===== src/rtl/input_debouncer.sv =====
// Button/switch front end: 2-flop sync, per-channel debounce, button press/release pulses.
// Optional auto-repeat pulses on held buttons when AUTOREPEAT_EN is defined.
module input_debouncer #(
   parameter int N_BTN           = 2,
   parameter int N_SW            = 10,
   parameter int DEBOUNCE_CYCLES = 1000000,
   parameter int BTN_ACTIVE_LOW  = 1,
   parameter int REPEAT_DELAY    = 25000000,
   parameter int REPEAT_RATE     = 5000000
) (
   input  logic             clk_clk,
   input  logic             reset_reset,
   input  logic [N_BTN-1:0] key_raw,
   input  logic [N_SW-1:0]  sw_raw,
   output logic [N_BTN-1:0] buttons_external_connection_export,
   output logic [N_SW-1:0]  switches_external_connection_export,
   output logic [N_BTN-1:0] btn_press,
   output logic [N_BTN-1:0] btn_release,
   output logic [N_BTN-1:0] btn_repeat
);

   localparam int N_CH = N_BTN + N_SW;
   localparam int CNT_W = $clog2(DEBOUNCE_CYCLES + 1);
   localparam logic [CNT_W-1:0] CNT_LAST = CNT_W'(DEBOUNCE_CYCLES - 1);
   localparam logic REL_LVL = (BTN_ACTIVE_LOW != 0) ? 1'b1 : 1'b0;
   // Buttons idle at their released level, switches idle low.
   localparam logic [N_CH-1:0] RST_LVL = {{N_SW{1'b0}}, {N_BTN{REL_LVL}}};

   if (DEBOUNCE_CYCLES < 2 || REPEAT_DELAY < 1 || REPEAT_RATE < 1) begin : g_bad_param
      $error("input_debouncer: illegal timing parameters");
   end

   logic [N_CH-1:0]  raw_s;
   logic [N_CH-1:0]  sync1_r;
   logic [N_CH-1:0]  sync2_r;
   logic [N_CH-1:0]  stable_r;
   logic [N_CH-1:0]  level_r;
   logic [CNT_W-1:0] cnt_r [N_CH];
   logic [N_BTN-1:0] press_evt_s;
   logic [N_BTN-1:0] release_evt_s;
   logic [N_BTN-1:0] press_r;
   logic [N_BTN-1:0] release_r;

   assign raw_s = {sw_raw, key_raw};

   // Edge detect between the debounced level and the exported level.
   always_comb begin
      press_evt_s   = {N_BTN{1'b0}};
      release_evt_s = {N_BTN{1'b0}};
      for (int i = 0; i < N_BTN; i++) begin
         press_evt_s[i]   = (stable_r[i] != level_r[i]) && (stable_r[i] != REL_LVL);
         release_evt_s[i] = (stable_r[i] != level_r[i]) && (stable_r[i] == REL_LVL);
      end
   end

   // Synchronizer, debounce counters, exported level and registered pulses.
   always_ff @(posedge clk_clk) begin
      if (reset_reset) begin
         sync1_r   <= RST_LVL;
         sync2_r   <= RST_LVL;
         stable_r  <= RST_LVL;
         level_r   <= RST_LVL;
         press_r   <= {N_BTN{1'b0}};
         release_r <= {N_BTN{1'b0}};
         for (int i = 0; i < N_CH; i++) begin
            cnt_r[i] <= {CNT_W{1'b0}};
         end
      end else begin
         sync1_r   <= raw_s;
         sync2_r   <= sync1_r;
         level_r   <= stable_r;
         press_r   <= press_evt_s;
         release_r <= release_evt_s;
         for (int i = 0; i < N_CH; i++) begin
            if (sync2_r[i] == stable_r[i]) begin
               cnt_r[i] <= {CNT_W{1'b0}};
            end else if (cnt_r[i] == CNT_LAST) begin
               stable_r[i] <= sync2_r[i];
               cnt_r[i]    <= {CNT_W{1'b0}};
            end else begin
               cnt_r[i] <= cnt_r[i] + CNT_W'(1'b1);
            end
         end
      end
   end

   assign buttons_external_connection_export  = level_r[N_BTN-1:0];
   assign switches_external_connection_export = level_r[N_CH-1:N_BTN];
   assign btn_press   = press_r;
   assign btn_release = release_r;

`ifdef AUTOREPEAT_EN
   localparam int RPT_MAX = (REPEAT_DELAY > REPEAT_RATE) ? REPEAT_DELAY : REPEAT_RATE;
   localparam int RPT_W = (RPT_MAX > 1) ? $clog2(RPT_MAX + 1) : 1;
   localparam logic [RPT_W-1:0] DELAY_LAST = RPT_W'(REPEAT_DELAY - 1);
   localparam logic [RPT_W-1:0] RATE_LAST  = RPT_W'(REPEAT_RATE - 1);

   typedef enum logic [1:0] {
      REL       = 2'd0,
      HOLD_WAIT = 2'd1,
      REPEAT    = 2'd2
   } rpt_state_e;

   rpt_state_e       state_r   [N_BTN];
   logic [RPT_W-1:0] rpt_cnt_r [N_BTN];
   logic [N_BTN-1:0] repeat_r;

   // Per-button auto-repeat FSM; a release always wins over a due repeat pulse.
   always_ff @(posedge clk_clk) begin
      if (reset_reset) begin
         repeat_r <= {N_BTN{1'b0}};
         for (int i = 0; i < N_BTN; i++) begin
            state_r[i]   <= REL;
            rpt_cnt_r[i] <= {RPT_W{1'b0}};
         end
      end else begin
         for (int i = 0; i < N_BTN; i++) begin
            repeat_r[i] <= 1'b0;
            if (release_evt_s[i]) begin
               state_r[i]   <= REL;
               rpt_cnt_r[i] <= {RPT_W{1'b0}};
            end else begin
               case (state_r[i])
                  REL: begin
                     if (press_evt_s[i]) begin
                        state_r[i]   <= HOLD_WAIT;
                        rpt_cnt_r[i] <= {RPT_W{1'b0}};
                     end else begin
                        rpt_cnt_r[i] <= {RPT_W{1'b0}};
                     end
                  end
                  HOLD_WAIT: begin
                     if (rpt_cnt_r[i] == DELAY_LAST) begin
                        state_r[i]   <= REPEAT;
                        rpt_cnt_r[i] <= {RPT_W{1'b0}};
                        repeat_r[i]  <= 1'b1;
                     end else begin
                        rpt_cnt_r[i] <= rpt_cnt_r[i] + RPT_W'(1'b1);
                     end
                  end
                  REPEAT: begin
                     if (rpt_cnt_r[i] == RATE_LAST) begin
                        rpt_cnt_r[i] <= {RPT_W{1'b0}};
                        repeat_r[i]  <= 1'b1;
                     end else begin
                        rpt_cnt_r[i] <= rpt_cnt_r[i] + RPT_W'(1'b1);
                     end
                  end
                  default: begin
                     state_r[i]   <= REL;
                     rpt_cnt_r[i] <= {RPT_W{1'b0}};
                  end
               endcase
            end
         end
      end
   end

   assign btn_repeat = repeat_r;
`else
   assign btn_repeat = {N_BTN{1'b0}};
`endif

endmodule


===== config.mk =====
export PLATFORM = asap7
export DESIGN_NAME = input_debouncer
export DESIGN_NICKNAME = d
export VERILOG_FILES = /design/src/rtl/input_debouncer.sv
export SDC_FILE = /design/constraint.sdc
export NUM_CORES = 1
export LEC_CHECK = 0
export BUFFER_PORTS_ARGS = -buffer_cell BUFx2_ASAP7_75t_R
export CAP_MARGIN = 5
export CORE_MARGIN = 1
export CORE_UTILIZATION = 58
export CORNER = BC
export CTS_CLUSTER_DIAMETER = 50
export DETAILED_ROUTE_END_ITERATION = 7
export GPL_TIMING_DRIVEN = 0
export PLACE_DENSITY = 0.76
export RECOVER_POWER = 25
export SYNTH_ARGS = -nofsm -noshare
export SYNTH_HDL_FRONTEND = slang
export SYNTH_SLANG_ARGS = --single-unit

===== constraint.sdc =====
# times in ps, capacitances in fF
create_clock -name clk_clk -period 340 [get_ports clk_clk]
set_input_delay 51 -clock clk_clk [delete_from_list [all_inputs] [get_ports clk_clk]]
set_output_delay 51 -clock clk_clk [all_outputs]
set_load 1 [all_outputs]

==> key figures, run 1 <==
Outcome
  • Outcome: complete, no violations

Drt
  • WL/cell: 1.69 um
  • DRC viols: 0
  • Pre-antenna DRT Iters: 4
  • WL final: 2.51 mm
  • Vias/cell: 7.08
  • Via count: 10496
  • Initial DRC count: 286
  • Routed Antenna Nets: 0

Floorplanning
  • Die Y: 19.4 um
  • Die X: 19.4 um
  • Die ar.: 375 sq um
  • Core area: 300 sq um
  • Initial Utilization: 0.584
  • FP Rows: 64
  • Number of placed I/O pins: 32

Layout
  • Diode count: 0
  • Multi-input gate area: 83.7 sq um
  • Ratio of cells with drive above 1 in the final layout: 0.257
  • FF+latch area: 85.1 sq um
  • Fill cells: 1504
  • Design area: 190 sq um
  • Non-Filler Instances: 1483
  • Total Nets Final: 1345
  • Layout area overhead: 8.94%

Worst setup path
  • Crit-path max FO: 7
  • Crit start category: flop
  • CP Buf/Inv Count: 1
  • Slowest stage delay, CP: 49 ps
  • Crit-path slowest cell: DFFHQNx1
  • WP data required: 401 ps
  • Crit-path cells: OR5x1 -> BUFx2 -> OR5x2 -> OR5x1 -> XOR2x2 -> AND2x4
  • CP most frequent cell: OR5x1
  • Arrival time worst endpoint: 310 ps
  • Critical path type: flop to flop
  • Critical Path Sink Type: flop
  • CP top delay family: simple AND/OR/NAND/NOR gates

Timing
  • Worst rel slew slack: 0.813
  • RSZ-0062 raised after global routing: no
  • Fmax: 4.02 GHz
  • Worst Max-Slew Pin Slew: 59.9 ps
  • Ratio of final minimum period to clock period: 0.732
  • Final Max Tran Viols: 0
  • Post-route setup TNS: 0 ps
  • Crit path time final: 249 ps
  • Final hold vios: 0
  • # setup viols final: 0
  • Clock skew: 4.77 ps

Synth
  • Synthesized instance count: 1252
  • Average cell area after synthesis: 0.140 sq um
  • Synth cell types: 30
  • Sequential area share after synthesis: 0.487
  • Synthesis warning total: 1
  • Mapped cell area: 175 sq um
  • Synth Register Bits: 292

Placed design
  • Dpl hpwl: 1.71 mm
  • Placed Area: 181 sq um
  • Cells after DPL: 1410
  • Placer Congestion: 0.532
  • PortBufs: 29

CTS
  • Clock buffer depth: 3
  • CTS Buf Count: 34
  • Clk sinks: 292
  • Clock transition at the registers of the reported paths: 13 ps
  • Setup Buffers After CTS: 0
  • Hold-fix buffers, CTS: 12
  • H-tree depth: 2
  • Clk Latency, worst-skew pair: 69 ps
  • Cts repair resizes: 0
  • Root Buffer: BUFx4
  • CTS tree: done

Global routing
  • Largest net degree at the start of global routing: 13
  • Number of global-route vias before repair: 9931
  • Remaining Overflow, GRT: 0
  • GRT Overall Usage: 0.0821
  • First-pass GRT wire length: 4.24 mm

Power
  • Pleak: 117 nW
  • Logic pwr share: 0.017
  • Peak VDD IR: 3.44 mV
  • Pwr per Cell Area: 12800 nW/um^2
  • Sequential Power Share: 0.537
  • Switching Share: 0.196
  • Clock Power Share: 0.446
  • Internal Pwr Total: 1.96 mW
  • Switching power: 479 uW

Min path
  • Hold Path Class: input port to flop

Flow run
  • Max-cap violations: 0
## placed cells by master (no fill, tap or decap), drive strengths merged, types with 4 or more instances in the layout
| master | n |
|---|---|
| DFFHQN | 292 |
| XOR2 | 46 |
| XNOR2 | 10 |
| NOR3 | 4 |
| OAI21 | 45 |
| AND3 | 195 |
| AND5 | 4 |
| INV | 64 |
| OR2 | 60 |
| NAND2 | 165 |
| AND2 | 64 |
| NOR2 | 38 |
| AND4 | 22 |
| OR5 | 35 |
| OR4 | 62 |
| OR3 | 84 |
| BUF | 142 |
| OA211 | 18 |
## power by group through the flow
stage                     clock (mW)  combinational (mW)  sequential [mW]
after floorplan                    0              0.0300             1.35
after global placement             0              0.0386             1.35
after detailed placement           0              0.0388             1.35
after CTS                       1.10              0.0420             1.31
after global routing            1.14              0.0439             1.31
final                           1.09              0.0417             1.31
## tightest hold or removal path, delay by kind of cell
kind | cells | cell delay (ps)
buf+inv | 2 | 22
simple gates | 1 | 12
## routing by layer
metal  track usage  wire length (um)  vias up  part of all wire
M1               -                 -     4481                 -
M2           0.198              1080     5645              0.43
M3           0.164              1210      298              0.48
M4          0.0187               146       72             0.058
M5          0.0190                63        0             0.025
M6               0                 0        0                 0
M7               0                 0        -                 0
## sequential cells by signal, indices dropped and copies added, names as in the netlist
register,flops
level_r,12
btn_release,2
btn_press,2
sync2_r,12
cnt_r,240
stable_r,12
sync1_r,12
## stage by stage
stage | utilization | hold slack [ps] | setup slack [ps] | total power [mW]
floorplan | - | 30.4 | 101 | 1.38
global placement | 0.603 | 30.7 | 92.3 | 1.39
detailed placement | 0.603 | 30.6 | 91.9 | 1.39
CTS | 0.636 | 1.31 | 95.6 | 2.45
global route | 0.636 | 0.512 | 88.1 | 2.49
finish | 0.636 | 5.82 | 91.1 | 2.44
## cell type report
| cell class | instances | share of cell area |
|---|---|---|
| repair buffers | 42 | 0.0161 |
| flip-flops and latches | 292 | 0.447 |
| multi-input cells | 855 | 0.440 |
| inverters | 63 | 0.0145 |
| clock buffers | 59 | 0.0459 |
| tie cells | 2 | 0.000459 |
| well taps | 128 | 0.0196 |
| plain buffers | 41 | 0.0164 |
| clock inverters | 1 | 0.000383 |
## Yosys cell counts
cell type | instances | area share
DFFHQNx1 | 292 | 0.49
AND3x1 | 194 | 0.097
NAND2x1 | 165 | 0.083
OR3x1 | 82 | 0.041
INVx1 | 63 | 0.016
AND2x2 | 62 | 0.031
OR4x1 | 59 | 0.034
OR2x2 | 58 | 0.029
XOR2x2 | 46 | 0.042
OAI21x1 | 45 | 0.030
NOR2x1 | 38 | 0.019
BUFx2 | 37 | 0.015
OR5x1 | 34 | 0.023
AND4x1 | 22 | 0.013
OA211x2 | 18 | 0.012
XNOR2x2 | 10 | 0.0092
AND5x1 | 4 | 0.0027
NOR3x1 | 4 | 0.0037
OR4x2 | 3 | 0.0020
AND2x4 | 2 | 0.0017
AO21x1 | 2 | 0.0010
BUFx3 | 2 | 0.0010
OR2x4 | 2 | 0.0013
OR3x4 | 2 | 0.0015
AND3x2 | 1 | 0.00058
AOI21x1 | 1 | 0.00067
BUFx4f | 1 | 0.00067
BUFx6f | 1 | 0.00083
OR5x2 | 1 | 0.00075
TIELOx1 | 1 | 0.00025
## path summary, 6_finish.rpt
check        slack [ps]  cells past startpoint           end         start
max reg2reg          91                      6  cnt_r[1][76]  cnt_r[1][60]
min                   6                      3    sync1_r[6]     sw_raw[4]
min reg2reg          31                      1   sync2_r[10]   sync1_r[10]
max                  91                      6  cnt_r[1][76]  cnt_r[1][60]
## cells by family after synthesis
logic type | synth area share
AND/OR/NAND/NOR | 0.384
flip-flops | 0.487
buffers and inverters | 0.0337
AO/OA/AOI/OAI | 0.0437
XOR/XNOR | 0.0514
other | 0.000250
(Power assumes the default switching activity.)
==> run 2: changes to the inputs <==
- ABC_AREA: default -> 1
- clock period: 340 -> 255 ps (I/O delays scaled with it)
==> run 2 against run 1 <==
  * Global-route usage rose by 0.24 points
  * Sequential power increased by 33%
  * Clock-buffer cell count unchanged
  * Highest routed layer unchanged
  * Critical path type unchanged
  * Core utilization decreased by 0.96 points
  * Critical endpoint is now cnt_r[1][18]
==> key figures, run 2 <==
Outcome
  • Outcome: complete, no violations (unchanged)

Synth
  • Mapped cell area: 240 sq um (was 175 sq um)
  • Synth Register Bits: 292 (unchanged)
  • Area fraction in compound gates after synthesis: 0.105 (was 0.0437)
  • FFs w/ async S/R, synth: 0 (unchanged)
  • Simple-gate share of the synthesized area: 0.412 (was 0.384)
  • Leading area contributor after synthesis: DFFHQNx1 (unchanged)
  • Synth cell types: 30 (unchanged)
  • Post-synthesis xor/xnor area fraction: 0.0722 (was 0.0514)
  • Average cell area after synthesis: 0.130 sq um (was 0.140 sq um)
  • Largest family of logic cells by synthesized area: simple AND/OR/NAND/NOR gates (unchanged)
  • Top-count cell post-synth: NOR2x1 (was DFFHQNx1)
  • Synth Flop Type: DFFHQNx1 (unchanged)
  • Synthesized instance count: 1850 (was 1252)
  • Top cell type's share of synthesized area: 0.355 (was 0.487)
  • Sequential area share after synthesis: 0.355 (was 0.487)
  • Adder-cell share of the synthesized area: 0 (unchanged)
  • Synthesis warning total: 1 (unchanged)
  • Largest cells by area after synthesis: DFFHQNx1, NOR2x1, NAND2x1 (was DFFHQNx1, AND3x1, NAND2x1)
  • Top cells by instance count after synthesis: NOR2x1, DFFHQNx1, NAND2x1 (was DFFHQNx1, AND3x1, NAND2x1)

CTS
  • H-tree depth: 2 (unchanged)
  • CTS Buf Count: 36 (was 34)
  • Cts repair resizes: 0 (unchanged)
  • Clock transition at the registers of the reported paths: 12 ps (was 13 ps)
  • Setup Buffers After CTS: 0 (unchanged)
  • Clock buffer depth: 3 (unchanged)
  • Hold-fix buffers, CTS: 36 (was 12)
  • CTS tree: done (unchanged)
  • Clk Latency, worst-skew pair: 72 ps (was 69 ps)
  • Root Buffer: BUFx4 (unchanged)
  • Clk sinks: 292 (unchanged)

Timing
  • # setup viols final: 0 (unchanged)
  • Worst rel slew slack: 0.764 (was 0.813)
  • Fmax: 4.52 GHz (was 4.02 GHz)
  • Ratio of final minimum period to clock period: 0.867 (was 0.732)
  • WHS: 14.1 ps (was 5.82 ps)
  • Final hold vios: 0 (unchanged)
  • Final Max Tran Viols: 0 (unchanged)
  • Crit path time final: 221 ps (was 249 ps)
  • Worst Max-Slew Pin Slew: 75.7 ps (was 59.9 ps)
  • Clock skew: 4.64 ps (was 4.77 ps)
  • Post-route setup TNS: 0 ps (unchanged)
  • RSZ-0062 raised after global routing: no (unchanged)

Worst setup path
  • CP Buf/Inv Count: 1 (unchanged)
  • Worst r2r path cells: 7 (was 6)
  • Crit-path max FO: 10 (was 7)
  • Slowest stage delay, CP: 45 ps (was 49 ps)
  • Crit start category: flop (unchanged)
  • Critical Path Sink Type: flop (unchanged)
  • Arrival time worst endpoint: 282 ps (was 310 ps)
  • FF-to-FF End: cnt_r[1][18] (was cnt_r[1][76])
  • R2R Setup Slk: 34 ps (was 91 ps)
  • Crit-path slowest cell: DFFHQNx1 (unchanged)
  • Critical R2R Launch: cnt_r[1][0] (was cnt_r[1][60])
  • Crit-path cells: NOR2x1 -> NAND2x1 -> NOR2x2 -> NAND3x2 -> NAND2x2 -> BUFx12f -> AOI21x1 (was OR5x1 -> BUFx2 -> OR5x2 -> OR5x1 -> XOR2x2 -> AND2x4)
  • CP top delay family: simple AND/OR/NAND/NOR gates (unchanged)
  • WP data required: 316 ps (was 401 ps)
  • Critical path type: flop to flop (unchanged)

Placed design
  • Placed Area: 246 sq um (was 181 sq um)
  • Dpl hpwl: 2.54 mm (was 1.71 mm)
  • PortBufs: 28 (was 29)
  • Placer Congestion: 0.547 (was 0.532)

Drt
  • Routed Antenna Nets: 0 (unchanged)
  • Pre-antenna DRT Iters: 2 (was 4)
  • WL/cell: 1.59 um (was 1.69 um)
  • Vias/cell: 6.44 (was 7.08)
  • Via count: 13708 (was 10496)
  • Initial DRC count: 223 (was 286)
  • WL final: 3.39 mm (was 2.51 mm)
  • DRC viols: 0 (unchanged)

Power
  • Final Power: 3.37 mW (was 2.44 mW)
  • Switching Share: 0.204 (was 0.196)
  • Clock Power Share: 0.458 (was 0.446)
  • Switching power: 688 uW (was 479 uW)
  • Logic pwr share: 0.025 (was 0.017)
  • Pleak: 151 nW (was 117 nW)
  • Sequential Power Share: 0.517 (was 0.537)
  • Internal Pwr Total: 2.68 mW (was 1.96 mW)
  • Peak VDD IR: 6.70 mV (was 3.44 mV)
  • Pwr per Cell Area: 13100 nW/um^2 (was 12800 nW/um^2)

Layout
  • Design area: 257 sq um (was 190 sq um)
  • Max reg flops: 240 (unchanged)
  • Core Util, Final: 0.626 (was 0.636)
  • Most common cell after layout, fill and taps aside: NOR2x1 (was DFFHQNx1)
  • Total Nets Final: 1968 (was 1345)
  • Diode count: 0 (unchanged)
  • Biggest register: cnt_r (unchanged)
  • Most frequent cells in the layout: NOR2x1, DFFHQNx1, NAND2x1 (was DFFHQNx1, AND3x1, NAND2x1)
  • Fill cells: 2130 (was 1504)
  • Ratio of cells with drive above 1 in the final layout: 0.202 (was 0.257)
  • Layout area overhead: 7.39% (was 8.94%)

Global routing
  • Largest net degree at the start of global routing: 13 (unchanged)
  • First-pass GRT wire length: 5.85 mm (was 4.24 mm)
  • Remaining Overflow, GRT: 0 (unchanged)
  • Number of global-route vias before repair: 13605 (was 9931)
  • GRT Overall Usage: 0.0845 (was 0.0821)

Flow run
  • Max-cap violations: 0 (unchanged)

Min path
  • Hold Path Class: input port to flop (unchanged)
  • Hold path start: sw_raw[2] (was sw_raw[4])
  • Hold path endpoint: sync1_r[4] (was sync1_r[6])
  • Hold depth: 5 (was 3)

Floorplanning
  • Number of placed I/O pins: 32 (unchanged)
  • Die Y: 22.3 um (was 19.4 um)
  • Initial Utilization: 0.583 (was 0.584)
  • Core area: 411 sq um (was 300 sq um)
  • Die X: 22.3 um (was 19.4 um)
  • FP Rows: 75 (was 64)
  • Die ar.: 499 sq um (was 375 sq um)
run 2: cell count changes after synthesis, moves of 33 or more:
cell	delta
NOR2x1	+410
AND3x1	-159
INVx1	+123
NAND2x1	+102
AOI21x1	+95
OR3x1	-82
NAND3x1	+67
OR4x1	-52
NOR3x1	+50
OR2x2	-50
AO21x1	+37
OR5x1	-34
XNOR2x2	+33
run 2: layer usage:
layer / wire length, um / vias up / global-route usage
M4: 151 / 63 / 0.0203
M7: 0 / - / 0
M2: 1460 / 7414 / 0.196
M5: 73 / 0 / 0.0160
M1: - / 5971 / -
M6: 0 / 0 / 0
M3: 1700 / 260 / 0.177
run 2: cell type report:
type                    count  area, sq um  area share
repair buffers             65         4.74      0.0184
tie cells                   2       0.0875    0.000340
clock inverters             3        0.219    0.000849
clock buffers              59         9.19      0.0357
plain buffers              38         4.67      0.0181
flip-flops and latches    292         85.1       0.331
inverters                 190         8.38      0.0326
multi-input cells        1329          141       0.546
well taps                 150         4.37      0.0170
run 2: cell families after synthesis:
logic type                after synthesis
buffers and inverters                 228
xor gates and xnor gates              108
and+or+nand+nor                       997
AOI/OAI and AO/OA                     224
other                                   1
DFF                                   292
run 2: worst max-delay path by stage:
| stage | startpoint | endpoint | slack [ps] | cells past startpoint |
|---|---|---|---|---|
| after floorplan | cnt_r[2][20] | cnt_r[2][28] | 66 | 6 |
| after global placement | cnt_r[1][0] | cnt_r[1][18] | 54 | 7 |
| after detailed placement | cnt_r[2][60] | cnt_r[2][78] | 52 | 6 |
| after CTS | cnt_r[2][60] | cnt_r[2][74] | 53 | 6 |
| after global routing | cnt_r[1][0] | cnt_r[1][19] | 26 | 7 |
| final | cnt_r[1][0] | cnt_r[1][18] | 34 | 7 |
run 2: power groups by stage:
stage / sequential (mW) / clock (mW) / combinational (mW)
2_1_floorplan: 1.80 / 0 / 0.0613
3_3_place_gp: 1.80 / 0 / 0.0732
3_5_place_dp: 1.80 / 0 / 0.0736
4_1_cts: 1.75 / 1.57 / 0.0856
5_1_grt: 1.74 / 1.62 / 0.0868
6_report: 1.74 / 1.54 / 0.0828
run 2: per-stage QoR:
stage	std cells	setup slack (ps)
finish	2128	34.0
global route	2128	25.6
CTS	2127	52.7
detailed placement	2029	52.2
global placement	2029	54.1
floorplan	1851	66.5
run 2: worst register-to-register path: stages, from the launching register on:
cell and delay, ps:
DFFHQNx1 45, NOR2x1 28, NAND2x1 33, NOR2x2 21, NAND3x2 22, NAND2x2 23, BUFx12f 24, AOI21x1 15
